`config.mk`:
```
export PLATFORM = asap7
export DESIGN_NAME = morph_pass_scheduler_platedetection
export DESIGN_NICKNAME = d
export VERILOG_FILES = /design/src/rtl/morph_pass_scheduler_platedetection.sv
export SDC_FILE = /design/constraint.sdc
export NUM_CORES = 1
export LEC_CHECK = 0
export BUFFER_PORTS_ARGS = -buffer_cell BUFx2_ASAP7_75t_R
export CELL_PAD_IN_SITES_DETAIL_PLACEMENT = 0
export CELL_PAD_IN_SITES_GLOBAL_PLACEMENT = 2
export CORE_MARGIN = 3
export CORE_UTILIZATION = 30
export CORNER = BC
export CTS_CLUSTER_SIZE = 25
export DETAILED_ROUTE_END_ITERATION = 10
export PLACE_DENSITY = 0.82
export SYNTH_ARGS = -nofsm -noshare
export SYNTH_HDL_FRONTEND = slang
export SYNTH_SLANG_ARGS = --single-unit
export TNS_END_PERCENT = 10
```
`constraint.sdc`:
```
# times in ps, capacitances in fF
create_clock -name clk -period 260 [get_ports clk]
set_input_delay 39 -clock clk [delete_from_list [all_inputs] [get_ports clk]]
set_output_delay 39 -clock clk [all_outputs]
set_load 2 [all_outputs]
```
`src/rtl/morph_pass_scheduler_platedetection.sv`:
```
// Runs repeated dilate-engine passes over a frame held in two ping-pong banks:
// reset the engine, stream the source bank through it, write results to the other bank, swap.
module morph_pass_scheduler_platedetection #(
  parameter int unsigned DATA_WIDTH      = 64,
  parameter int unsigned NUM_WORDS_FRAME = 4800,
  parameter int unsigned ADDR_WIDTH      = 13,
  parameter int unsigned PASS_WIDTH      = 4,
  parameter int unsigned ENG_RST_CYCLES  = 2,
  parameter int unsigned TIMEOUT_CYCLES  = 1024
) (
  input  logic                  clk,
  input  logic                  i_reset_n,
  input  logic                  i_start,
  input  logic [PASS_WIDTH-1:0] i_num_passes,
  input  logic                  i_src_bank,
  output logic                  o_busy,
  output logic                  o_done,
  output logic                  o_error,
  output logic                  o_result_bank,
  output logic                  o_rd_en,
  output logic                  o_rd_bank,
  output logic [ADDR_WIDTH-1:0] o_rd_addr,
  input  logic [DATA_WIDTH-1:0] i_rd_data,
  output logic                  o_wr_en,
  output logic                  o_wr_bank,
  output logic [ADDR_WIDTH-1:0] o_wr_addr,
  output logic [DATA_WIDTH-1:0] o_wr_data,
  output logic                  o_eng_reset,
  output logic                  o_eng_data_valid,
  output logic [DATA_WIDTH-1:0] o_eng_data,
  input  logic                  i_eng_data_valid,
  input  logic [DATA_WIDTH-1:0] i_eng_data,
  input  logic                  i_eng_end
);

  localparam int unsigned CntW  = ADDR_WIDTH + 1;
  localparam int unsigned RstW  = (ENG_RST_CYCLES > 1) ? $clog2(ENG_RST_CYCLES) : 1;
  localparam int unsigned IdleW = $clog2(TIMEOUT_CYCLES + 1);

  localparam logic [CntW-1:0]       FrameWords = CntW'(NUM_WORDS_FRAME);
  localparam logic [RstW-1:0]       RstLast    = RstW'(ENG_RST_CYCLES - 1);
  localparam logic [IdleW-1:0]      IdleLast   = IdleW'(TIMEOUT_CYCLES - 1);
  localparam logic [IdleW-1:0]      IdleMax    = IdleW'(TIMEOUT_CYCLES);
  localparam logic [PASS_WIDTH-1:0] OnePass    = PASS_WIDTH'(1);

  typedef enum logic [2:0] {
    StIdle,
    StEngRst,
    StFeed,
    StDrain,
    StSwap,
    StDone
  } state_e;

  state_e                state_q;
  logic [PASS_WIDTH-1:0] pass_left_q;
  logic [RstW-1:0]       rst_cnt_q;
  logic [CntW-1:0]       rd_cnt_q;
  logic [CntW-1:0]       wr_cnt_q;
  logic [IdleW-1:0]      idle_cnt_q;

  // Read data already lines up with the delayed valid, so it feeds the engine directly.
  assign o_eng_data = i_rd_data;

  always_ff @(posedge clk) begin
    if (!i_reset_n) begin
      state_q          <= StIdle;
      pass_left_q      <= '0;
      rst_cnt_q        <= '0;
      rd_cnt_q         <= '0;
      wr_cnt_q         <= '0;
      idle_cnt_q       <= '0;
      o_busy           <= 1'b0;
      o_done           <= 1'b0;
      o_error          <= 1'b0;
      o_result_bank    <= 1'b0;
      o_rd_en          <= 1'b0;
      o_rd_bank        <= 1'b0;
      o_rd_addr        <= '0;
      o_wr_en          <= 1'b0;
      o_wr_bank        <= 1'b1;
      o_wr_addr        <= '0;
      o_wr_data        <= '0;
      o_eng_reset      <= 1'b1;
      o_eng_data_valid <= 1'b0;
    end else begin
      o_done           <= 1'b0;
      o_wr_en          <= 1'b0;
      o_eng_data_valid <= o_rd_en;

      // Capture engine output; a word beyond the frame is dropped and flagged.
      if (state_q == StFeed || state_q == StDrain) begin
        if (i_eng_data_valid) begin
          idle_cnt_q <= '0;
          if (wr_cnt_q == FrameWords) begin
            o_error <= 1'b1;
          end else begin
            o_wr_en   <= 1'b1;
            o_wr_addr <= wr_cnt_q[ADDR_WIDTH-1:0];
            o_wr_data <= i_eng_data;
            wr_cnt_q  <= wr_cnt_q + CntW'(1);
          end
        end else if (idle_cnt_q != IdleMax) begin
          idle_cnt_q <= idle_cnt_q + IdleW'(1);
        end
      end

      unique case (state_q)
        StIdle: begin
          o_eng_reset <= 1'b1;
          if (i_start) begin
            o_error     <= 1'b0;
            pass_left_q <= i_num_passes;
            o_rd_bank   <= i_src_bank;
            o_wr_bank   <= ~i_src_bank;
            if (i_num_passes == '0) begin
              o_done        <= 1'b1;
              o_result_bank <= i_src_bank;
            end else begin
              state_q   <= StEngRst;
              o_busy    <= 1'b1;
              rst_cnt_q <= '0;
            end
          end
        end

        StEngRst: begin
          wr_cnt_q   <= '0;
          idle_cnt_q <= '0;
          if (rst_cnt_q == RstLast) begin
            o_eng_reset <= 1'b0;
            o_rd_en     <= 1'b1;
            o_rd_addr   <= '0;
            rd_cnt_q    <= CntW'(1);
            state_q     <= StFeed;
          end else begin
            rd_cnt_q  <= '0;
            rst_cnt_q <= rst_cnt_q + RstW'(1);
          end
        end

        StFeed: begin
          if (rd_cnt_q == FrameWords) begin
            o_rd_en <= 1'b0;
            state_q <= StDrain;
          end else begin
            o_rd_addr <= rd_cnt_q[ADDR_WIDTH-1:0];
            rd_cnt_q  <= rd_cnt_q + CntW'(1);
          end
        end

        StDrain: begin
          if (wr_cnt_q == FrameWords && i_eng_end) begin
            state_q <= StSwap;
          end else if (!i_eng_data_valid && idle_cnt_q >= IdleLast) begin
            // Engine stalled: give up on the frame but still report completion.
            o_error       <= 1'b1;
            o_done        <= 1'b1;
            o_result_bank <= ~o_rd_bank;
            o_eng_reset   <= 1'b1;
            o_busy        <= 1'b0;
            state_q       <= StIdle;
          end
        end

        StSwap: begin
          o_rd_bank   <= ~o_rd_bank;
          o_wr_bank   <= o_rd_bank;
          pass_left_q <= pass_left_q - OnePass;
          o_eng_reset <= 1'b1;
          if (pass_left_q > OnePass) begin
            rst_cnt_q <= '0;
            state_q   <= StEngRst;
          end else begin
            o_done        <= 1'b1;
            o_result_bank <= ~o_rd_bank;
            state_q       <= StDone;
          end
        end

        StDone: begin
          o_busy  <= 1'b0;
          state_q <= StIdle;
        end

        default: state_q <= StIdle;
      endcase
    end
  end

endmodule

```
`asap7_excerpts/config.mk`:
```
# Excerpt of asap7/config.mk
# The design's config.mk overrides what is set with ?=.
export DONT_USE_CELLS          = *x1p*_ASAP7* *xp*_ASAP7*
export DONT_USE_CELLS          += SDF* ICG*
export IO_PLACER_H             ?= M4
export IO_PLACER_V             ?= M5
export PLACE_DENSITY ?= 0.60
export MIN_ROUTING_LAYER       ?= M2
export MIN_CLK_ROUTING_LAYER   ?= M4
export MAX_ROUTING_LAYER       ?= M7
```
`asap7_excerpts/tech.lef`:
```
# Excerpt of asap7/lef/asap7_tech_1x_201209.lef
LAYER M1
  TYPE ROUTING ;
  DIRECTION VERTICAL ;
  PITCH 0.036 ;
  WIDTH 0.018 ;
END M1
LAYER M2
  TYPE ROUTING ;
  DIRECTION HORIZONTAL ;
  WIDTH 0.018 ;
  PITCH 0.045 0.036 ;
END M2
LAYER M3
  TYPE ROUTING ;
  DIRECTION VERTICAL ;
  PITCH 0.036 ;
  WIDTH 0.018 ;
END M3
LAYER M4
  TYPE ROUTING ;
  DIRECTION HORIZONTAL ;
  PITCH 0.048 ;
  WIDTH 0.024 ;
END M4
LAYER M5
  TYPE ROUTING ;
  DIRECTION VERTICAL ;
  PITCH 0.048 ;
  WIDTH 0.024 ;
END M5
LAYER M6
  TYPE ROUTING ;
  DIRECTION HORIZONTAL ;
  PITCH 0.064 ;
  WIDTH 0.032 ;
END M6
LAYER M7
  TYPE ROUTING ;
  DIRECTION VERTICAL ;
  PITCH 0.064 ;
  WIDTH 0.032 ;
  TYPE ROUTING ;
  DIRECTION VERTICAL ;
END M7
# Excerpt of asap7/lef/asap7sc7p5t_28_R_1x_220121a.lef
SITE asap7sc7p5t
  CLASS CORE ;
  SIZE 0.054 BY 0.270 ;
END asap7sc7p5t
```
`asap7_excerpts/setRC.tcl`:
```
# Excerpt of asap7/setRC.tcl
# Resistance in kohm and capacitance in fF, per um of wire. Final timing uses extracted values instead.
set_layer_rc -layer M2 -resistance 4.62311E-02 -capacitance 1.84542E-01
set_layer_rc -layer M3 -resistance 3.63251E-02 -capacitance 1.53955E-01
set_layer_rc -layer M4 -resistance 2.03083E-02 -capacitance 1.89434E-01
set_layer_rc -layer M5 -resistance 1.93005E-02 -capacitance 1.71593E-01
set_layer_rc -layer M6 -resistance 1.18619E-02 -capacitance 1.76146E-01
set_layer_rc -layer M7 -resistance 1.25311E-02 -capacitance 1.47030E-01
set_wire_rc -signal -resistance 3.23151E-02 -capacitance 1.73323E-01
set_wire_rc -clock -resistance 5.13971E-02 -capacitance 1.44549E-01
```
`asap7_excerpts/cells.lib`:
```
/* Excerpt of the cell library that the flow read, with its values unchanged. It holds, for a
   selection of cell families, the type with the most instances after synthesis. Some cells of the
   worst setup path after synthesis are included. Delay tables are given for some arcs of that path,
   cut to the rows and columns near its slews and loads. All files have the units and conditions of
   the first. Other cells, attributes and tables are omitted. */
/* asap7/lib/NLDM/asap7sc7p5t_INVBUF_RVT_FF_nldm_220122.lib.gz */
library (asap7sc7p5t_INVBUF_RVT_FF_nldm_211120) {
  delay_model : table_lookup;
  capacitive_load_unit (1,ff);
  leakage_power_unit : "1pW";
  time_unit : "1ps";
  voltage_unit : "1V";
  nom_temperature : 0;
  nom_voltage : 0.77;
  operating_conditions (PVT_0P77V_0C) {
    process : 1;
    temperature : 0;
    voltage : 0.77;
  }
  lu_table_template (delay_template_7x7_x1) {
    variable_1 : input_net_transition;
    variable_2 : total_output_net_capacitance;
  }
  cell (BUFx2_ASAP7_75t_R) {
    area : 0.0729;
    leakage_power () {
      value : 86.9786;
    }
    pin (Y) {
      direction : output;
      function : "A";
    }
    pin (A) {
      direction : input;
      capacitance : 0.577042;
    }
  }
  cell (BUFx3_ASAP7_75t_R) {
    area : 0.08748;
    pin (Y) {
      direction : output;
      function : "A";
      timing () {
        related_pin : "A";
        timing_sense : positive_unate;
        timing_type : combinational;
        cell_fall (delay_template_7x7_x1) {
          index_1 ("10, 20, 40");
          index_2 ("5.76, 11.52");
          values ( \
            "18.1104, 22.91", \
            "21.196, 26.0084", \
            "26.0286, 30.9357" \
          );
        }
      }
    }
    pin (A) {
      direction : input;
      capacitance : 0.693513;
    }
  }
  cell (INVx1_ASAP7_75t_R) {
    area : 0.04374;
    leakage_power () {
      value : 32.6162;
    }
    pin (Y) {
      direction : output;
      function : "!A";
      timing () {
        related_pin : "A";
        timing_sense : negative_unate;
        timing_type : combinational;
        cell_fall (delay_template_7x7_x1) {
          index_1 ("10, 20, 40");
          index_2 ("0.72, 1.44");
          values ( \
            "5.91043, 7.93671", \
            "7.4414, 10.1602", \
            "9.35102, 13.0167" \
          );
        }
      }
    }
    pin (A) {
      direction : input;
      capacitance : 0.683716;
    }
  }
}
/* asap7/lib/NLDM/asap7sc7p5t_OA_RVT_FF_nldm_211120.lib.gz */
library (asap7sc7p5t_OA_RVT_FF_nldm_211120) {
  cell (OA211x2_ASAP7_75t_R) {
    area : 0.11664;
    leakage_power () {
      value : 109.87;
    }
    pin (Y) {
      direction : output;
      function : "(A1 * B * C) + (A2 * B * C)";
    }
    pin (A1) {
      direction : input;
      capacitance : 0.541166;
    }
    pin (A2) {
      direction : input;
      capacitance : 0.570419;
    }
    pin (B) {
      direction : input;
      capacitance : 0.437017;
    }
    pin (C) {
      direction : input;
      capacitance : 0.447261;
    }
  }
}
/* asap7/lib/NLDM/asap7sc7p5t_SIMPLE_RVT_FF_nldm_211120.lib.gz */
library (asap7sc7p5t_SIMPLE_RVT_FF_nldm_250407) {
  lu_table_template (delay_template_7x7) {
    variable_1 : input_net_transition;
    variable_2 : total_output_net_capacitance;
  }
  cell (AND2x4_ASAP7_75t_R) {
    area : 0.1458;
    pin (Y) {
      direction : output;
      function : "(A * B)";
      timing () {
        related_pin : "B";
        timing_sense : positive_unate;
        timing_type : combinational;
        cell_rise (delay_template_7x7) {
          index_1 ("5, 10");
          index_2 ("2.88, 5.76");
          values ( \
            "14.0492, 16.5452", \
            "15.5063, 17.9984" \
          );
        }
      }
    }
    pin (A) {
      direction : input;
      capacitance : 1.12829;
    }
    pin (B) {
      direction : input;
      capacitance : 1.0873;
    }
  }
  cell (OR3x1_ASAP7_75t_R) {
    area : 0.08748;
    cell_leakage_power : 72.8067;
    leakage_power () {
      value : 72.8067;
    }
    pin (Y) {
      direction : output;
      function : "(A) + (B) + (C)";
    }
    pin (A) {
      direction : input;
      capacitance : 0.653695;
    }
    pin (B) {
      direction : input;
      capacitance : 0.613187;
    }
    pin (C) {
      direction : input;
      capacitance : 0.646268;
    }
  }
  cell (OR5x1_ASAP7_75t_R) {
    area : 0.11664;
    pin (Y) {
      direction : output;
      function : "(A) + (B) + (C) + (D) + (E)";
      timing () {
        related_pin : "D";
        timing_sense : positive_unate;
        timing_type : combinational;
        cell_fall (delay_template_7x7) {
          index_1 ("10, 20, 40");
          index_2 ("1.44, 2.88, 5.76");
          values ( \
            "35.1254, 40.2692, 48.7728", \
            "36.7786, 41.9195, 50.4247", \
            "39.5975, 44.7668, 53.2798" \
          );
        }
      }
    }
    pin (A) {
      direction : input;
      capacitance : 0.56734;
    }
    pin (B) {
      direction : input;
      capacitance : 0.522478;
    }
    pin (C) {
      direction : input;
      capacitance : 0.520474;
    }
    pin (D) {
      direction : input;
      capacitance : 0.52088;
    }
    pin (E) {
      direction : input;
      capacitance : 0.561649;
    }
  }
  cell (XOR2x2_ASAP7_75t_R) {
    area : 0.16038;
    pin (Y) {
      direction : output;
      function : "(A * !B) + (!A * B)";
      timing () {
        related_pin : "B";
        timing_sense : non_unate;
        timing_type : combinational;
        cell_rise (delay_template_7x7) {
          index_1 ("10, 20");
          index_2 ("1.44, 2.88");
          values ( \
            "25.3921, 28.0178", \
            "28.3523, 30.9757" \
          );
        }
      }
    }
    pin (A) {
      direction : input;
      capacitance : 0.995826;
    }
    pin (B) {
      direction : input;
      capacitance : 1.08174;
    }
  }
}
/* asap7/lib/NLDM/asap7sc7p5t_SEQ_RVT_FF_nldm_220123.lib */
library (asap7sc7p5t_SEQ_RVT_FF_nldm_220123) {
  lu_table_template (delay_template_7x7) {
    variable_1 : input_net_transition;
    variable_2 : total_output_net_capacitance;
  }
  cell (DFFHQNx1_ASAP7_75t_R) {
    area : 0.2916;
    leakage_power () {
      value : 150.698;
    }
    pin (QN) {
      direction : output;
      function : "IQN";
      timing () {
        related_pin : "CLK";
        timing_sense : non_unate;
        timing_type : rising_edge;
        cell_rise (delay_template_7x7) {
          index_1 ("5, 10");
          index_2 ("2.88, 5.76");
          values ( \
            "42.5329, 51.6495", \
            "44.0722, 53.2093" \
          );
        }
      }
    }
    pin (CLK) {
      direction : input;
      capacitance : 0.52201;
    }
    pin (D) {
      direction : input;
      capacitance : 0.62135;
    }
    ff (IQN,IQNN) {
      clocked_on : "CLK";
      next_state : "!D";
    }
  }
}
```
# Word level (Yosys, flattened, before mapping)
# Cells that the tools add are included.
# op_classes
order_cmp,2
n_addsub,5
n_reduce_logical,27
bitwise_logic,4
eq_ne,19
muxes,59
# ops
operator,n
$mux W1,33
$add A14 B1 Y14 const B,2
$eq A14 B13 Y1 const B,2
$pmux W14 S2,1
$mux W13,2
$pmux W13 S2,1
$mux W11,2
$mux W3,7
$ne A2 B2 Y1 const B,8
$pmux W1 S3,5
$pmux W3 S5,1
$mux W14,1
$reduce_and A3 Y1,4
$reduce_bool A3 Y1,4
$add A11 B1 Y11 const B,1
$ge A11 B10 Y1 const B,1
$ne A11 B11 Y1 const B,1
$reduce_and A5 Y1,2
$pmux W1 S2,4
$pmux W4 S2,1
$reduce_and A4 Y1,2
$eq A3 B2 Y1 const B,2
$eq A3 B3 Y1 const B,2
$reduce_and A2 Y1,3
other kinds (16),24
# word_totals
register_bits,147
out_inout_bits,164
input_bits,138

# Longest topological paths before layout
# logic_depth
ltp_word,7
mapped_depth,9

# Worst setup path after synthesis
# No wires, ideal clock.
# synth_path
path_type,register -> register
from,reg state_q[2]
to,reg wr_cnt_q[13]
required_ps,245.1
setup_ps,14.9
path_stages_with_launch,8
synth_period_minus_slack_ps,238.5
setup_slack_ps,21.5
t_arrival_ps,223.6
cell_sequence,DFFHQNx1 -> INVx1 -> OR5x1 -> OR5x1 -> BUFx3 -> OR5x1 -> XOR2x2 -> AND2x4
# synth_between
elab_chain_len,3
elab_cells_between_ends,6
# synth_rtl
element,line_no,text
from (decl),55,state_e state_q;
from (signal assigned),67,state_q <= StIdle;
from (signal assigned),120,state_q <= StEngRst;
from (signal assigned),135,state_q <= StFeed;
$eq A3 B2 Y1,92,if (state_q == StFeed || state_q == StDrain) begin
$logic_or A1 B1 Y1,92,
$reduce_and A3 Y1 (no source line),-,
to (signal assigned),101,wr_cnt_q <= wr_cnt_q + CntW'(1);
to (decl),59,logic [CntW-1:0] wr_cnt_q;
# Several ways; a longest one is shown, not always the timed one.
# A chain may end at the register's enable or synchronous reset.

# Worst setup path after layout
# layout_path
from,reg rd_cnt_q[4]
to,reg rd_cnt_q[13]
# layout_between
elab_chain_len,3
elab_cells_between_ends,6
# layout_rtl
element,line_no,text
from (decl),58,logic [CntW-1:0] rd_cnt_q;
from (signal assigned),134,rd_cnt_q <= CntW'(1);
from (signal assigned),148,rd_cnt_q <= rd_cnt_q + CntW'(1);
$add A14 B1 Y14 or $eq A14 B13 Y1 (tied branches),"148, 143",
$mux W14 or $ne A2 B2 Y1 (tied branches),-,
$pmux W14 S2 or $reduce_and A2 Y1 (tied branches),-,
# Several ways; a longest one is shown, not always the timed one. The select of a mux whose other input is x is not followed.

# Use of the excerpt's cells after synthesis
# synth_cell_usage
cell_type,n,area_um2
DFFHQNx1,147,42.865
INVx1,136,5.949
BUFx2,110,8.019
OR3x1,92,8.048
OA211x2,89,10.381
XOR2x2,5,0.802
OR5x1,4,0.467
BUFx3,2,0.175
AND2x4,1,0.146
types not in the excerpt (22),215,21.316
total,801,98.167

# Worst setup path after synthesis, arc by arc
# No wires, ideal clock.
# synth_path_start
path_type,register -> register
launch_clock_arrival_ps,0.0
# synth_path_arcs
cell_type,pins,edge_in_out,input_slew_ps,fanout,output_load_fF,arc_delay_ps
DFFHQNx1,CLK to QN,rise to rise,0.0,4,2.99,41.3
INVx1,A to Y,rise to fall,26.5,2,1.10,9.6
OR5x1,D to Y,fall to fall,11.6,5,3.81,43.3
OR5x1,E to Y,fall to fall,27.1,1,0.69,34.5
BUFx3,A to Y,fall to fall,11.4,9,5.85,18.6
OR5x1,D to Y,fall to fall,12.9,2,1.68,36.5
XOR2x2,B to Y,fall to rise,16.7,1,1.09,26.7
AND2x4,B to Y,rise to rise,8.0,1,0.62,13.0
# synth_capture
t_arrival_ps,223.6
required_ps,245.1
setup_slack_ps,21.5

==> flow_summary.ini <==
[status]
run_status = finished, final reports clean

[cts]
postCtsSetupBuffers = 0
cts_hold_buf = 0
clock_tree.buffer_depth = 2
path_clk_slew_ps = 12
cts_root_buf = BUFx4
post_cts_resized = 0
clk-insertion-delay-late_ps = 64
cts_sinks = 147
tritoncts.num_buffers = 17
htreeDepth = 4
cts_tree = built

[synthesis]
avgSynthCellArea_sq_um = 0.1226
ys_seq_area_share_pct = 43.67
syn-cell-area_sq_um = 98.17
syn_inst = 801
ys_top_cells_by_area = DFFHQNx1, OA211x2, OR3x1, BUFx2, INVx1
synth_top_area_share_pct = 43.67
synth_warnings = 1
syn_nets = 939
synth_top_cell_by_area = DFFHQNx1
synth_cell_type_count = 31
yosys_register_bits = 147

[route]
routedWlPerCell_um = 2.508
wl_um = 2621
first_iter_violations = 191
ant_nets = 0
firstDrtPassIters = 6
vias = 7204
drcViolationCount = 0
via_per_inst = 6.894

[setup_path]
critPathMaxStageDelay_ps = 46
cp.arrival_ps = 276
slowest_stage = DFFHQNx1
worst-setup-path-type = reg -> reg
path_cells = OR5x1 > OR4x1 > OR4x1 > AO21x1 > OR4x1 > NAND2x1
cp-start-kind = register
cp.required_ps = 312
endpoint_kind = register
path_max_fanout = 4
crit_top_cell = OR4x1

[global_route]
grt_pass1_vias = 6575
overflow = 0
grt_start_max_net_pins = 71
grt_pass1_wl_um = 3854
grtUsageTotal_pct = 5.265

[sta]
final.setup.tns_ps = 0
post-route-period-util_pct = 86.25
tightestPinTransition_ps = 103.9
finClkSkew_ps = 5.012
period_minus_slack_ps = 224.2
setup_viol = 0
max_freq_mhz = 4459
rsz0062_at_grt = no
hold_violations = 0
max-slew-margin-rel_pct = 67.52
slew_viol_final = 0

[final_layout]
nNetsFinal = 1038
syn2layout_area_growth_pct = 15.49
antenna_cells = 0
drive_gt1_share_pct = 40.85

[die]
io_pins = 302
start_util_pct = 30.54
die-area_sq_um = 580.3
coreArea_sq_um = 321.4
dieWidth_um = 24.09
die_h_um = 24.09
rows = 66

[hold_path]
hp-class = in -> reg

[power]
p_leak_uw = 0.07440
ir_worst_vdd_mv = 5.820
power_uw = 2790
powerDensity_mw_per_mm2 = 24610

[placed_design]
gp_congestion = 0.5415
dp_hpwl_um = 1952
port_buffers = 173

[job]
cap_violations = 0
==> flip-flops by register name, summed over array words and instances (netlist names), 3 cells and up <==
name / flops
idle_cnt_q: 11
o_rd_addr: 13
o_wr_addr: 13
o_wr_data: 64
pass_left_q: 4
rd_cnt_q: 14
state_q: 3
wr_cnt_q: 14
==> worst paths after layout <==
path | from | end | slack, ps | depth (start not counted)
worst max register to register | rd_cnt_q[4] | rd_cnt_q[13] | 36 | 6
worst min-delay path | i_eng_end | state_q[2] | 6 | 3
worst min register to register | o_wr_bank | o_wr_bank | 35 | 1
worst max-delay path | rd_cnt_q[4] | rd_cnt_q[13] | 36 | 6
==> synthesized netlist by cell type <==
cell type  count
DFFHQNx1     147
INVx1        136
BUFx2        110
OR3x1         92
OA211x2       89
AND3x1        38
NAND2x1       31
AO21x1        22
AND2x2        21
OA21x2        15
OAI21x1       14
AO32x1        11
OR4x1         11
AND4x1        10
OR2x2         10
NOR2x1         9
AOI21x1        5
XOR2x2         5
OR5x1          4
XNOR2x2        4
AND5x1         3
AOI211x1       3
AO221x1        2
BUFx3          2
AND2x4         1
AO31x2         1
AOI221x1       1
AOI22x1        1
INVx2          1
INVx3          1
NAND3x1        1
==> critical path, delay by kind of cell (launching register included) <==
family / cells / cell delay (ps)
and+or+nand+nor: 5 / 145
DFF: 1 / 46
AOI/OAI and AO/OA: 1 / 22
==> placed cells by master (no fill, tap or decap), types with 14 or more instances in the layout <==
master and instances:
OAI21x1 14, AO21x1 22, NAND2x1 31, AND2x2 21, INVx1 136, OR3x1 92, BUFx3 17, BUFx2 175
BUFx10 16, OA21x2 15, OA211x2 89, DFFHQNx1 147, AND3x1 38
==> cell type report <==
cell class | instances | area (sq um)
flip-flops and latches | 147 | 42.87
multi-input cells | 404 | 41.04
fillers | 1609 | 208.0
inverters | 138 | 6.080
repair buffers | 192 | 14.39
clock buffers | 26 | 4.680
clock inverters | 6 | 0.4666
well taps | 132 | 3.849
==> cells by family after synthesis <==
family,share of synthesized area [%]
and+or+nand+nor,21.24
AOI/OAI and AO/OA,19.09
xor gates and xnor gates,1.470
buffers and inverters,14.54
DFF,43.67
==> stage by stage <==
step           instances  hold WS [ps]  setup WS, ps  util [%]  area (sq um)
2_1_floorplan        801         34.03         21.53         -         98.17
3_3_place_gp        1013         35.07         29.16     33.67         108.2
3_5_place_dp        1013         35.47         26.78     33.67         108.2
4_1_cts             1045         4.225         35.75     35.27         113.4
5_1_grt             1045         2.790         31.24     35.27         113.4
6_report            1045         6.330         35.76     35.27         113.4
==> per-layer routing <==
layer  up-vias  routed length [um]  track usage [%]
M4         195                 303            3.362
M7           -                   0                0
M6           0                  16           0.3747
M5          46                 225            2.802
M2        3721                1063            11.25
M3         400                1013            8.541
M1        2842                   -                -
==> where the power goes <==
group          total [uW]  switching [uW]  internal (uW)  leakage, uW
sequential           1140            55.2           1080       0.0241
clock                 846             348            498      0.00465
combinational         808             441            367       0.0456
No activity file was read; power rests on OpenSTA's default activity.
